===== config.mk =====
export PLATFORM = ihp-sg13g2
export DESIGN_NAME = graphic_register_scheduler_flat
export DESIGN_NICKNAME = d
export VERILOG_FILES = /design/src/rtl/graphic_register_scheduler_if.sv /design/src/rtl/graphic_register_scheduler.sv /design/src/flat_wrapper.sv
export SDC_FILE = /design/constraint.sdc
export NUM_CORES = 1
export LEC_CHECK = 0
export BUFFER_PORTS_ARGS = -buffer_cell sg13g2_buf_2
export CAP_MARGIN = 40
export CORE_ASPECT_RATIO = 0.5
export CORE_UTILIZATION = 50
export CTS_CLUSTER_DIAMETER = 200
export CTS_CLUSTER_SIZE = 5
export DETAILED_ROUTE_END_ITERATION = 7
export PLACE_DENSITY = 0.72
export REMOVE_ABC_BUFFERS = 1
export SETUP_SLACK_MARGIN = 0.4
export SYNTH_ARGS = -nofsm -noshare
export SYNTH_HDL_FRONTEND = slang
export SYNTH_SLANG_ARGS = --single-unit

===== constraint.sdc =====
create_clock -name clk -period 1.4 [get_ports clk]
set_input_delay 0.14 -clock clk [delete_from_list [all_inputs] [get_ports clk]]
set_output_delay 0.14 -clock clk [all_outputs]
set_load 0.05 [all_outputs]

===== src/rtl/graphic_register_scheduler_if.sv =====
// CPU-side and register-side signals of the sprite register update scheduler.
// master: CPU / VGA timing side driving pushes and vblank. slave: the scheduler.
interface graphic_register_scheduler_if #(
  parameter int unsigned N_SPRITES  = 8,
  parameter int unsigned FIFO_DEPTH = 4
);
  localparam int unsigned AW = $clog2(N_SPRITES);
  localparam int unsigned PW = $clog2(FIFO_DEPTH) + 1;

  logic                 cpu_write;
  logic [AW-1:0]        cpu_addr;
  logic [31:0]          cpu_data;
  logic                 cpu_ready;
  logic                 vblank;
  logic [N_SPRITES-1:0] reg_write;
  logic [31:0]          reg_write_data;
  logic [PW-1:0]        pending;
  logic                 busy;
  logic                 overflow;
  logic                 late;

  modport master (
    output cpu_write, cpu_addr, cpu_data, vblank,
    input  cpu_ready, reg_write, reg_write_data, pending, busy, overflow, late
  );

  modport slave (
    input  cpu_write, cpu_addr, cpu_data, vblank,
    output cpu_ready, reg_write, reg_write_data, pending, busy, overflow, late
  );
endinterface


===== src/rtl/graphic_register_scheduler.sv =====
// Frame-atomic sprite register update scheduler. CPU writes are queued in a
// small FIFO; on each vblank rising edge the entries queued at that edge are
// replayed one per cycle as one-hot register write strobes.
module graphic_register_scheduler #(
  parameter int unsigned N_SPRITES  = 8,
  parameter int unsigned FIFO_DEPTH = 4
) (
  input logic                          clk,
  input logic                          rst,
  graphic_register_scheduler_if.slave  bus
);
  localparam int unsigned AW   = $clog2(N_SPRITES);
  localparam int unsigned PtrW = $clog2(FIFO_DEPTH);
  localparam int unsigned CW   = PtrW + 1;

  typedef enum logic [0:0] {StIdle, StCommit} state_e;

  state_e               state_q;
  logic [AW-1:0]        addr_mem [FIFO_DEPTH];
  logic [31:0]          data_mem [FIFO_DEPTH];
  logic [PtrW-1:0]      wr_ptr_q, rd_ptr_q;
  logic [CW-1:0]        count_q, batch_q;
  logic                 vblank_q;
  logic                 overflow_q, late_q;
  logic [N_SPRITES-1:0] reg_write_q;
  logic [31:0]          reg_write_data_q;

  logic full, pop, push, rise, fall;

  assign full = (count_q == CW'(FIFO_DEPTH));
  // Every COMMIT cycle pops; the batch never exceeds the FIFO occupancy.
  assign pop  = (state_q == StCommit);
  // A pop frees a slot in the same cycle, so a push while full still fits.
  assign push = bus.cpu_write && (!full || pop);
  assign rise = bus.vblank && !vblank_q;
  assign fall = !bus.vblank && vblank_q;

  assign bus.cpu_ready      = !full;
  assign bus.pending        = count_q;
  assign bus.busy           = pop;
  assign bus.overflow       = overflow_q;
  assign bus.late           = late_q;
  assign bus.reg_write      = reg_write_q;
  assign bus.reg_write_data = reg_write_data_q;

  // FIFO storage; contents need no reset since occupancy is tracked by count_q.
  always_ff @(posedge clk) begin
    if (push) begin
      addr_mem[wr_ptr_q] <= bus.cpu_addr;
      data_mem[wr_ptr_q] <= bus.cpu_data;
    end
  end

  // FIFO pointers, occupancy and the sticky overflow flag.
  always_ff @(posedge clk) begin
    if (rst) begin
      wr_ptr_q   <= '0;
      rd_ptr_q   <= '0;
      count_q    <= '0;
      overflow_q <= 1'b0;
    end else begin
      if (push) wr_ptr_q <= wr_ptr_q + PtrW'(1);
      if (pop)  rd_ptr_q <= rd_ptr_q + PtrW'(1);
      case ({push, pop})
        2'b10:   count_q <= count_q + CW'(1);
        2'b01:   count_q <= count_q - CW'(1);
        default: count_q <= count_q;
      endcase
      if (bus.cpu_write && !push) overflow_q <= 1'b1;
    end
  end

  // Commit FSM: latch batch size on vblank rise, then strobe one entry per cycle.
  always_ff @(posedge clk) begin
    if (rst) begin
      state_q          <= StIdle;
      batch_q          <= '0;
      vblank_q         <= 1'b0;
      late_q           <= 1'b0;
      reg_write_q      <= '0;
      reg_write_data_q <= '0;
    end else begin
      vblank_q    <= bus.vblank;
      reg_write_q <= '0;
      unique case (state_q)
        StIdle: begin
          if (rise && (count_q != '0)) begin
            state_q <= StCommit;
            batch_q <= count_q;
          end
        end
        StCommit: begin
          // A second rise here is a glitch and deliberately does not reload.
          reg_write_q      <= N_SPRITES'(1) << addr_mem[rd_ptr_q];
          reg_write_data_q <= data_mem[rd_ptr_q];
          batch_q          <= batch_q - CW'(1);
          if (batch_q == CW'(1)) state_q <= StIdle;
          if (fall) late_q <= 1'b1;
        end
        default: state_q <= StIdle;
      endcase
    end
  end
endmodule


===== src/flat_wrapper.sv =====
// flat-port wrapper written by rule: the top's interface ports become plain ports
module graphic_register_scheduler_flat 
#(
  parameter int unsigned N_SPRITES  = 8,
  parameter int unsigned FIFO_DEPTH = 4
)
  (clk, rst, bus_cpu_write, bus_cpu_addr, bus_cpu_data, bus_vblank, bus_cpu_ready, bus_reg_write, bus_reg_write_data, bus_pending, bus_busy, bus_overflow, bus_late);
  graphic_register_scheduler_if #(.N_SPRITES(N_SPRITES), .FIFO_DEPTH(FIFO_DEPTH)) bus_i ();
  input logic clk;
  input logic rst;
  input wire logic [$bits(bus_i.cpu_write)-1:0] bus_cpu_write;
  input wire logic [$bits(bus_i.cpu_addr)-1:0] bus_cpu_addr;
  input wire logic [$bits(bus_i.cpu_data)-1:0] bus_cpu_data;
  input wire logic [$bits(bus_i.vblank)-1:0] bus_vblank;
  output wire logic [$bits(bus_i.cpu_ready)-1:0] bus_cpu_ready;
  output wire logic [$bits(bus_i.reg_write)-1:0] bus_reg_write;
  output wire logic [$bits(bus_i.reg_write_data)-1:0] bus_reg_write_data;
  output wire logic [$bits(bus_i.pending)-1:0] bus_pending;
  output wire logic [$bits(bus_i.busy)-1:0] bus_busy;
  output wire logic [$bits(bus_i.overflow)-1:0] bus_overflow;
  output wire logic [$bits(bus_i.late)-1:0] bus_late;
  assign bus_i.cpu_write = bus_cpu_write;
  assign bus_i.cpu_addr = bus_cpu_addr;
  assign bus_i.cpu_data = bus_cpu_data;
  assign bus_i.vblank = bus_vblank;
  assign bus_cpu_ready = bus_i.cpu_ready;
  assign bus_reg_write = bus_i.reg_write;
  assign bus_reg_write_data = bus_i.reg_write_data;
  assign bus_pending = bus_i.pending;
  assign bus_busy = bus_i.busy;
  assign bus_overflow = bus_i.overflow;
  assign bus_late = bus_i.late;
  graphic_register_scheduler #(.N_SPRITES(N_SPRITES), .FIFO_DEPTH(FIFO_DEPTH)) u_core (.clk(clk), .rst(rst), .bus(bus_i));
endmodule

* Word-level counts from Yosys, hierarchy flattened
Memory sizes are Yosys's and may differ from the RTL's. A register that Yosys moved wholly into a read port is not among the register bits.
Index checks and enable logic that the tools add are counted.
** Storage, ports and cells
- Flip-flop bits (word level) :: 22
- Bits in latches :: 0
- Memory bits (writable) :: 140
- ROM bits :: 0
- Input port bits :: 39
- Output and inout bits :: 47
- Word-level logic and storage cells :: 47
- Memories :: 2
** Cells by class
- Add/subtract/negate cells :: 5
- Multiply operators :: 0
- Div/mod/pow operators :: 0
- Order comparisons :: 0
- Eq/ne operators :: 5
- Shift-type cells :: 1
- Mux-type cells :: 10
- Bitwise gates (word level) :: 1
- Reduce and logical (&&, ||, !) cells :: 14
** Memories
- u_core.data_mem :: words 4, bits a word 32, read ports 1, clocked after Yosys merged registers in 1, write ports 1, RTL line graphic_register_scheduler.sv:20 : logic [31:0] data_mem [FIFO_DEPTH];
- u_core.addr_mem :: words 4, bits a word 3, read ports 1, clocked after Yosys merged registers in 1, write ports 1, RTL line graphic_register_scheduler.sv:19 : logic [AW-1:0] addr_mem [FIFO_DEPTH];
** Operators by type and width (count)
- $pmux 3 s2 :: 2
- $shl 1x3->8 const A :: 1
- $sub 3x1->3 const B :: 2
- $logic_and 1x1->1 :: 5
- $add 2x1->2 const B :: 2
- $logic_not 1->1 :: 4
- $mux 1 :: 4
- $mux 2 :: 2
- $add 3x1->3 const B :: 1
- $eq 3x1->1 const B :: 1
- $eq 3x3->1 const B :: 1
- $mux 3 :: 1
- $reduce_bool 3->1 :: 1
- $eq 2x1->1 const B :: 1
- $eq 2x2->1 const B :: 1
- $ne 2x1->1 const B :: 1
- $pmux 1 s2 :: 1
- $reduce_and 2->1 :: 1
- $reduce_bool 2->1 :: 1
- $reduce_or 2->1 :: 1
- $logic_or 1x1->1 :: 1
- $not 1->1 :: 1

* Logic depth before layout (Yosys ltp)
Gate-level depths: netlist (run 1).
- Depth after elaboration :: 6
- Gate-level depth with buffers :: 8
- Depth with buffers taken out :: 4

* Worst setup path after synthesis (run 1)
OpenSTA, ideal clock, no wires.
- Path type :: register to register
- Start point :: register u_core.count_q[0], in the netlist u_core.bus.pending[0]
- End point :: memory u_core.addr_mem[0][0] in the netlist's numbering
- Library setup time :: 122 ps
- Arrival time :: 1218 ps
- Data required time :: 1278 ps
- Setup slack :: 60 ps
- Stages on the path, launching flop included :: 9
- Buffers on the path :: 4
- Period minus slack after synthesis :: 1340 ps
- Cells stage by stage :: dfrbpq_1 > buf_16 > or2_1 > buf_4 > o21ai_1 > nor3_2 > buf_8 > buf_16 > mux2_1
** On the way
- Cells in the longest elaborated chain, start to end :: 6
** Ends and longest elaborated chain
- from (decl) :: RTL line graphic_register_scheduler.sv:22 : logic [CW-1:0] count_q, batch_q;
- from (signal assigned) :: RTL line graphic_register_scheduler.sv:65 : 2'b10: count_q <= count_q + CW'(1);
- from (signal assigned) :: RTL line graphic_register_scheduler.sv:66 : 2'b01: count_q <= count_q - CW'(1);
- from (signal assigned) :: RTL line graphic_register_scheduler.sv:67 : default: count_q <= count_q;
- $eq 3x3->1 :: RTL line graphic_register_scheduler.sv:30 : assign full = (count_q == CW'(FIFO_DEPTH));
- $logic_not 1->1 :: RTL line graphic_register_scheduler.sv:34 : assign push = bus.cpu_write && (!full || pop);
- $logic_or 1x1->1 :: RTL line graphic_register_scheduler.sv:34
- $logic_and 1x1->1 :: RTL line graphic_register_scheduler.sv:34
- $mux 1 :: RTL line graphic_register_scheduler.sv:48 : if (push) begin
- $mux 1 (implied by the code) :: RTL line graphic_register_scheduler.sv:49 : addr_mem[wr_ptr_q] <= bus.cpu_addr;
- to (decl) :: RTL line graphic_register_scheduler.sv:19
Every way passes these cells.

* Final worst setup path (run 1)
- Start point :: register u_core.count_q[0], in the netlist u_core.bus.pending[0]
- End point :: memory u_core.data_mem[0][24]
** On the way
- Cells in the longest elaborated chain, start to end :: 6
** Ends and longest elaborated chain
- $eq 3x3->1 :: RTL line graphic_register_scheduler.sv:30
- $logic_not 1->1 :: RTL line graphic_register_scheduler.sv:34
- $logic_or 1x1->1 :: RTL line graphic_register_scheduler.sv:34
- $logic_and 1x1->1 :: RTL line graphic_register_scheduler.sv:34
- $mux 1 :: RTL line graphic_register_scheduler.sv:48
- $mux 1 (implied by the code) :: RTL line graphic_register_scheduler.sv:50 : data_mem[wr_ptr_q] <= bus.cpu_data;
- to (decl) :: RTL line graphic_register_scheduler.sv:20
Every way passes these cells.

==> results of run 1 <==
cell usage in the layout (no fill, tap or decap), types with 6 or more instances in the layout:
| cell | count |
|---|---|
| mux2_1 | 131 |
| nor2b_1 | 36 |
| buf_16 | 44 |
| nor2_1 | 47 |
| inv_1 | 7 |
| tiehi | 196 |
| buf_1 | 40 |
| nand2_1 | 6 |
| buf_2 | 95 |
| mux2_2 | 10 |
| mux4_1 | 35 |
| o21ai_1 | 6 |
| buf_8 | 72 |
| dlygate4sd3_1 | 37 |
| a21oi_1 | 36 |
| dfrbpq_1 | 192 |
through the flow:
step | instances | utilization [%] | instance area (µm²)
floorplan | 743 | - | 16490
global placement | 897 | 59.11 | 17950
detailed placement | 897 | 59.11 | 17950
CTS | 1013 | 69.70 | 21170
global route | 1035 | 72.54 | 22030
finish | 1035 | 72.54 | 22030
registers in the layout, summed over array words and instances (netlist names), named ones only:
register	cells
u_core.addr_mem	12
u_core.batch_q	3
u_core.bus.busy	1
u_core.bus.late	1
u_core.bus.overflow	1
u_core.bus.pending	3
u_core.bus.reg_write	8
u_core.bus.reg_write_data	32
u_core.data_mem	128
u_core.rd_ptr_q	2
u_core.vblank_q	1
u_core.wr_ptr_q	2
timing repair:
item	CTS	global route
setup buffers	27	21
resized for setup	105	63
gates cloned	0	0
pin swaps	7	7
setup endpoints to repair	178	154
endpoints found under the hold margin	143	4
hold buffers	36	1
cells in the mapped netlist (all sizes together):
master | instances | share of area, %
xnor2 | 2 | 0.18
nor2b | 41 | 2.3
xor2 | 5 | 0.46
buf | 43 | 4.9
a221oi | 3 | 0.27
nand3 | 1 | 0.057
nand4 | 2 | 0.14
a22oi | 2 | 0.14
nand2 | 7 | 0.32
a21oi | 39 | 2.2
inv | 3 | 0.10
nand2b | 5 | 0.32
nor3 | 3 | 0.26
and2 | 1 | 0.057
dfrbpq | 196 | 61
tiehi | 1 | 0.046
mux4 | 35 | 8.4
mux2 | 141 | 16
nor2 | 52 | 2.4
or2 | 3 | 0.17
o21ai | 6 | 0.34
tightest hold or removal path, stage by stage:
cell and delay, ps:
buf_2 110, nand4_1 70, a21oi_1 70
power breakdown:
| group | switching (µW) | internal, µW |
|---|---|---|
| Clock | 1730 | 3400 |
| Sequential | 622 | 9900 |
| Combinational | 1220 | 2080 |
metal layers:
layer	GRT usage, %	vias up	share of wire (%)
Metal1	-	2987	-
Metal2	19.89	2567	59
Metal3	12.10	61	40
Metal4	0.03738	0	1.1
Metal5	0	-	0
area by class of cell:
class                           count  area [µm²]
Sequential cell                   196        9609
Fill cell                        1116        8337
Multi-Input combinational cell    348        5509
Timing Repair Buffer              239        3946
Clock buffer                       49        1504
Tie cell                          196        1422
Clock inverter                      4       21.77
Inverter                            3       16.33
cells by family (layout without fill, tap and decap cells):
kind of cell    count (synthesis)  in the layout
flops                         196            196
mux                           176            176
simple gates                  115            115
compound gates                 50             50
buf+inv                        46            295
xor+xnor                        7              7
other cells                     1            196
how the worst max path moves through the flow:
stage	slack [ps]	end	startpoint
final	200	u_core.data_mem[0][24]$_DFFE_PP_	u_core.bus.pending[0]$_SDFFE_PP0P_
after global routing	110	u_core.data_mem[2][1]$_DFFE_PP_	u_core.bus.pending[0]$_SDFFE_PP0P_
after CTS	240	u_core.data_mem[2][6]$_DFFE_PP_	u_core.bus.pending[0]$_SDFFE_PP0P_
after detailed placement	90	u_core.data_mem[1][23]$_DFFE_PP_	u_core.bus.pending[1]$_SDFFE_PP0P_
after global placement	160	u_core.data_mem[2][1]$_DFFE_PP_	u_core.bus.pending[1]$_SDFFE_PP0P_
after floorplan	-2080	u_core.addr_mem[1][0]$_DFFE_PP_	u_core.bus.busy$_SDFF_PP0_
==> metrics.log, run 1 <==
[metrics] outcome: finished, violations left
[metrics] violated checks: max-fanout violations
[metrics] sum of negative setup slack: 0 ps
[metrics] clock tree from TritonCTS: done
[metrics] Num Clock Sinks: 196
[metrics] Max clock buf depth: 3
[metrics] Routability Congestion: approximately 0.46
[metrics] Avg WL per Cell: ~27 µm
[metrics] library cell contributing the largest single delay on the critical path: o21ai_1
[metrics] smallest hold slack: between 50 and 60 ps
[metrics] total congestion overflow after global routing: 0
[metrics] hold path endpoint: u_core.wr_ptr_q[1]$_SDFFE_PP0P_
[metrics] Worst Setup Slack, final: between 150 and 200 ps
[metrics] Worst Clk Skew: between 8 and 9 ps
[metrics] core outline area: between 30000 and 40000 µm²
[metrics] dominant delay contributor by cell family on the critical path: buffers and inverters
[metrics] setup repair after global routing missed its margin: true
[metrics] H-tree levels: 5
[metrics] vertical die dimension: 160.9 µm
[metrics] DRC viols: 0
[metrics] wire length of the first global-routing pass: 42.49 mm
[metrics] number of distinct standard cells referenced by the synthesized netlist: 28
[metrics] critical path launch point type: flip-flop
[metrics] multiplexer share of the synthesized area: about a quarter
[metrics] area of the mapped netlist: roughly 16000 µm²
[metrics] peak ir drop on the vdd network: about 0.0077 V
[metrics] number of port buffers: 85
[metrics] clk slew on worst S/H paths: about 30 ps
[metrics] site row count: 32
[metrics] power per unit of standard cell area: around 860 nW/µm²
[metrics] synthesized-area fraction occupied by and/or/nand/nor cells: under 10%
[metrics] critical path cell sequence: or2_1 > o21ai_1 > nor3_2 > buf_8 > buf_16 > buf_16 > mux2_1
[metrics] number of optimization iterations in the first detailed-route pass: 4
[metrics] Register-to-Register Path Depth: 7
[metrics] Pwr Total: approximately 19000 µW
[metrics] worst hold stages: 3
[metrics] DR WL Metal3: between 10 and 15 mm
[metrics] max-fanout violation count: 1
[metrics] initial antenna violation count: 0
[metrics] full die area: ~46000 µm²
[metrics] sequential share of the synthesized area: 60.61%
[metrics] count of buffer and inverter cells on the critical path: 3
[metrics] Hold Crit Class: input pin to flip-flop
[metrics] number of design-rule violations left by the first detailed-router iteration: between 200 and 250
[metrics] CP Depth: 7
[metrics] number of maximum-capacitance constraint violations: 0
[metrics] proportion of layout cells with a drive suffix above 1: 23.48%
[metrics] buffer type at the clock tree root: buf_8
[metrics] n_diodes: 0
[metrics] worst setup path class: flip-flop to flip-flop
[metrics] Die X: 286.7 µm
[metrics] routed wire length on Metal4: 320 µm
[metrics] complex-gate fraction of the synthesized area: 2.989%
[metrics] clock period minus final worst setup slack: approximately 1200 ps
[metrics] total of warnings raised by yosys: 1
[metrics] dominant combinational cell family by area after synthesis: multiplexers
[metrics] remaining antenna violation count: 0
[metrics] Clk Latency, worst-skew pair: approximately 370 ps
[metrics] syn avg cell area: between 20 and 30 µm²
[metrics] initial standard-cell utilization of the core: between 50% and 60%
[metrics] post-synthesis instance total: about 600
[metrics] period utilization: between 80% and 90%
[metrics] post-synthesis share of cell area spent on xor and xnor gates: less than 1%
[metrics] via count of the first global-routing pass: around 6000
[metrics] Static Leakage: approximately 0.76 µW
[metrics] DR vias/cell: ~5.4
[metrics] I/O pins: 86
[metrics] startpoint of the worst-slack reg-to-reg timing path: u_core.bus.pending[0]$_SDFFE_PP0P_
[metrics] number of clock buffers inserted by TritonCTS: a little under 50
[metrics] cell mode on critical path: buf_16
[metrics] R2R Setup Slk: approximately 200 ps
[metrics] signed area change from the synthesized netlist to the final layout: 39.06%
[metrics] Worst Tran Pin Value: roughly 240 ps
[metrics] Final Hold Violating Endpoints: 0
[metrics] Setup-failing EPs final: 0
[metrics] delay of the slowest cell on the worst path: around 240 ps
[metrics] Global Route Usage Sum: around 8%
[metrics] Setup WS pre-CTS: around 94 ps
[metrics] final layout net count: about 1100
[metrics] Max Transition Viols Final: 0
[metrics] Metal2 wire length: about 17 mm
[metrics] worst r2r dst: u_core.data_mem[0][24]$_DFFE_PP_
[metrics] via count: between 5000 and 6000
[metrics] Well-Tap Cells: 0
[metrics] critical path data required time: 1650 ps
[metrics] crit end category: flip-flop
[metrics] estimated wirelength of the detail-placed design: 18.51 mm
[metrics] maximum number of pins on one net before global-route repair: 17
[metrics] Achievable Freq: between 800 and 900 MHz
[metrics] arrival time at the worst endpoint: roughly 1500 ps
[metrics] Slew headroom: about nine tenths
[metrics] overall routed net length: ~28 mm
[metrics] Worst Hold Launch: bus_cpu_write
[metrics] number of synthesized register bits: between 150 and 200
[metrics] highest net fanout along the worst path: 8
(Power assumes the default switching activity.)
==> run 2, diff against run 1 <==
--- a/config.mk
+++ b/config.mk
@@ -7,7 +7,6 @@
 export LEC_CHECK = 0
 export BUFFER_PORTS_ARGS = -buffer_cell sg13g2_buf_2
 export CAP_MARGIN = 40
-export CORE_ASPECT_RATIO = 0.5
 export CORE_UTILIZATION = 50
 export CTS_CLUSTER_DIAMETER = 200
 export CTS_CLUSTER_SIZE = 5
==> metrics.log, run 2 (synthesized netlist as in run 1, its figures left out) <==
[metrics] outcome: finished, violations left (unchanged)
[metrics] violated checks: max-fanout violations (unchanged)
[metrics] Cells after DPL: 885 (was 897)
[metrics] clock network fraction of total power: 27.1% (about the same)
[metrics] highest-utilization routing layer at the global route stage: Metal2 (unchanged)
[metrics] period utilization: 86.76% (was 85.96%)
[metrics] clock tree from TritonCTS: done (unchanged)
[metrics] buffer type at the clock tree root: buf_8 (unchanged)
[metrics] number of optimization iterations in the first detailed-route pass: 4 (unchanged)
[metrics] total congestion overflow after global routing: 0 (unchanged)
[metrics] Achievable Freq: 823.3 MHz (was 830.9 MHz)
[metrics] Routability Congestion: 0.4887 (was 0.4584)
[metrics] critical path data required time: 1660 ps (was 1650 ps)
[metrics] Well-Tap Cells: 0 (unchanged)
[metrics] number of design-rule violations left by the first detailed-router iteration: 279 (was 212)
[metrics] number of maximum-capacitance constraint violations: 0 (unchanged)
[metrics] proportion of power drawn by flip-flops and latches: 56.1% (was 55.5%)
[metrics] Hold Crit Class: input pin to flip-flop (unchanged)
[metrics] Max clock buf depth: 3 (unchanged)
[metrics] critical path cell sequence: or2_1 > o21ai_1 > buf_1 > buf_1 > buf_1 > buf_1 > buf_2 > buf_1 > xor2_1 > nor2_1 (was or2_1 > o21ai_1 > nor3_2 > buf_8 > buf_16 > buf_16 > mux2_1)
[metrics] I/O pins: 86 (unchanged)
[metrics] via count of the first global-routing pass: 6119 (was 6094)
[metrics] clk slew on worst S/H paths: 30 ps (about the same)
[metrics] overall routed net length: 27.86 mm (was 28.45 mm)
[metrics] n_diodes: 0 (unchanged)
[metrics] site row count: 46 (was 32)
[metrics] H-tree levels: 5 (unchanged)
[metrics] delay of the slowest cell on the worst path: 180 ps (was 240 ps)
[metrics] number of port buffers: 85 (unchanged)
[metrics] Num Clock Sinks: 196 (unchanged)
[metrics] final layout net count: 1063 (was 1072)
[metrics] Die X: 213.0 µm (was 286.7 µm)
[metrics] Max Transition Viols Final: 0 (unchanged)
[metrics] Static Leakage: 0.7905 µW (was 0.7552 µW)
[metrics] setup repair after global routing missed its margin: true (unchanged)
[metrics] Net Sw Frac: 18.74% (was 18.84%)
[metrics] Net Sw Power: 3520 µW (was 3568 µW)
[metrics] full die area: 45370 µm² (was 46120 µm²)
[metrics] maximum number of pins on one net before global-route repair: 17 (unchanged)
[metrics] Metal4 Use GR: 0.3409% (was 0.03738%)
[metrics] max-fanout violation count: 1 (unchanged)
[metrics] initial standard-cell utilization of the core: 51.30% (was 52.17%)
[metrics] internal cell power: 15270 µW (was 15370 µW)
[metrics] via count: 5541 (was 5615)
[metrics] number of clock buffers inserted by TritonCTS: 49 (unchanged)
[metrics] register ranked first by flip-flop count: u_core.data_mem (unchanged)
[metrics] arrival time at the worst endpoint: 1480 ps (was 1450 ps)
[metrics] wire length of the first global-routing pass: 42.98 mm (was 42.49 mm)
[metrics] DRC viols: 0 (unchanged)
[metrics] critical path launch point type: flip-flop (unchanged)
[metrics] power per unit of standard cell area: 874.7 nW/µm² (was 859.9 nW/µm²)
[metrics] worst setup path class: flip-flop to flip-flop (unchanged)
[metrics] cell mode on critical path: buf_1 (was buf_16)
[metrics] proportion of layout cells with a drive suffix above 1: 22.51% (was 23.48%)
[metrics] Comb pwr share: 16.8% (was 17.4%)
[metrics] Worst Clk Skew: 11.66 ps (was 8.160 ps)
[metrics] remaining antenna violation count: 0 (unchanged)
[metrics] Avg WL per Cell: 27.15 µm (was 27.49 µm)
[metrics] Setup-failing EPs final: 0 (unchanged)
[metrics] Clk Latency, worst-skew pair: 380 ps (was 370 ps)
[metrics] final non-filler cell total: 1026 (was 1035)
[metrics] crit end category: flip-flop (unchanged)
[metrics] number of fill cells: 1272 (was 1116)
[metrics] Metal2 track demand over resource in global routing: 21.05% (was 19.89%)
[metrics] flip-flop count of the largest register after layout: 128 (unchanged)
[metrics] Setup WS pre-CTS: 21.65 ps (was 94.40 ps)
[metrics] initial antenna violation count: 0 (unchanged)
[metrics] clock period minus final worst setup slack: 1215 ps (was 1203 ps)
[metrics] peak ir drop on the vdd network: 0.01364 V (was 0.007711 V)
[metrics] Final Hold Violating Endpoints: 0 (unchanged)
[metrics] signed area change from the synthesized netlist to the final layout: 35.59% (was 39.06%)
[metrics] estimated wirelength of the detail-placed design: 19.16 mm (was 18.51 mm)
[metrics] highest net fanout along the worst path: 4 (was 8)
[metrics] most common cell after layout, fill and taps aside: tiehi (unchanged)
[metrics] Worst Setup Slack, final: 185.4 ps (was 196.5 ps)
[metrics] core outline area: 30880 µm² (was 30370 µm²)
[metrics] Global Route Usage Sum: 8.265% (was 7.815%)
[metrics] library cell contributing the largest single delay on the critical path: dfrbpq_2 (was o21ai_1)
[metrics] Worst Tran Pin Value: 198.2 ps (was 241.6 ps)
[metrics] DR vias/cell: 5.401 (was 5.425)
[metrics] Slew headroom: 92.09% (was 90.37%)
[metrics] Metal3 track utilization from global routing: 12.58% (was 12.10%)
[metrics] commonest cells after routing, fill and taps aside: tiehi, dfrbpq_1, mux2_1, buf_2, buf_8 (unchanged)
[metrics] vertical die dimension: 213.0 µm (was 160.9 µm)
[metrics] sum of negative setup slack: 0 ps (unchanged)
## run 2: cell count changes in the layout (fill, tap and decap cells not counted), sizes merged
cell,change
buf,-9
## run 2: final timing paths
| kind | startpoint | endpoint | slack [ps] | cells after the start |
|---|---|---|---|---|
| max | u_core.bus.pending[0]$_SDFFE_PP0P_ | u_core.wr_ptr_q[0]$_SDFFE_PP0P_ | 190 | 10 |
| min | bus_cpu_write | u_core.wr_ptr_q[1]$_SDFFE_PP0P_ | 60 | 3 |
| max reg2reg | u_core.bus.pending[0]$_SDFFE_PP0P_ | u_core.wr_ptr_q[0]$_SDFFE_PP0P_ | 190 | 10 |
| min reg2reg | u_core.bus.late$_SDFFE_PP0P_ | u_core.bus.late$_SDFFE_PP0P_ | 290 | 2 |
## run 2: layer usage
| metal | wire length [µm] | part of all wire (%) |
|---|---|---|
| Metal2 | 15550 | 56 |
| Metal3 | 11570 | 42 |
| Metal4 | 734 | 2.6 |
| Metal5 | 0 | 0 |
## run 2: metrics by stage
step / util [%] / cell area (µm²) / hold slack (ps) / total power [µW]
finish: 69.55 / 21480 / 63.93 / 18790
global route: 69.55 / 21480 / 35.47 / 19420
CTS: 68.14 / 21040 / 7.554 / 18650
detailed placement: 57.63 / 17800 / 274.1 / 13170
global placement: 57.63 / 17800 / 270.7 / 13020
floorplan: - / 16490 / 192.7 / 12450
## run 2: worst max-delay path, delay by kind of cell (launching register included)
| kind | cells | cell delay [ps] |
|---|---|---|
| buffers and inverters | 6 | 500 |
| AND/OR/NAND/NOR | 2 | 180 |
| flip-flops | 1 | 180 |
| AO/OA/AOI/OAI | 1 | 150 |
| XOR/XNOR | 1 | 100 |
## run 2: power groups by stage
stage	clock (µW)	combinational (µW)	sequential [µW]
after floorplan	0	1810	10600
after global placement	0	2520	10500
after detailed placement	0	2590	10600
after CTS	5140	2980	10500
after global routing	5370	3380	10700
final	5090	3160	10500
## run 2: area by class of cell
| type | instances | area [µm²] | area share [%] |
|---|---|---|---|
| Inverter | 3 | 16.33 | 0.07603 |
| Multi-Input combinational cell | 348 | 5487 | 25.54 |
| Timing Repair Buffer | 230 | 3415 | 15.90 |
| Tie cell | 196 | 1422 | 6.623 |
| Clock buffer | 49 | 1504 | 7.003 |
| Clock inverter | 4 | 21.77 | 0.1014 |
| Sequential cell | 196 | 9613 | 44.75 |
## run 2: what timing repair did
action | in CTS | in global routing
hold endpoints to repair | 144 | 0
resized for setup | 103 | 41
hold buffers | 37 | 0
setup buffers | 39 | 12
pin swaps | 9 | 5
setup endpoints to repair | 187 | 185
gates cloned | 0 | 0
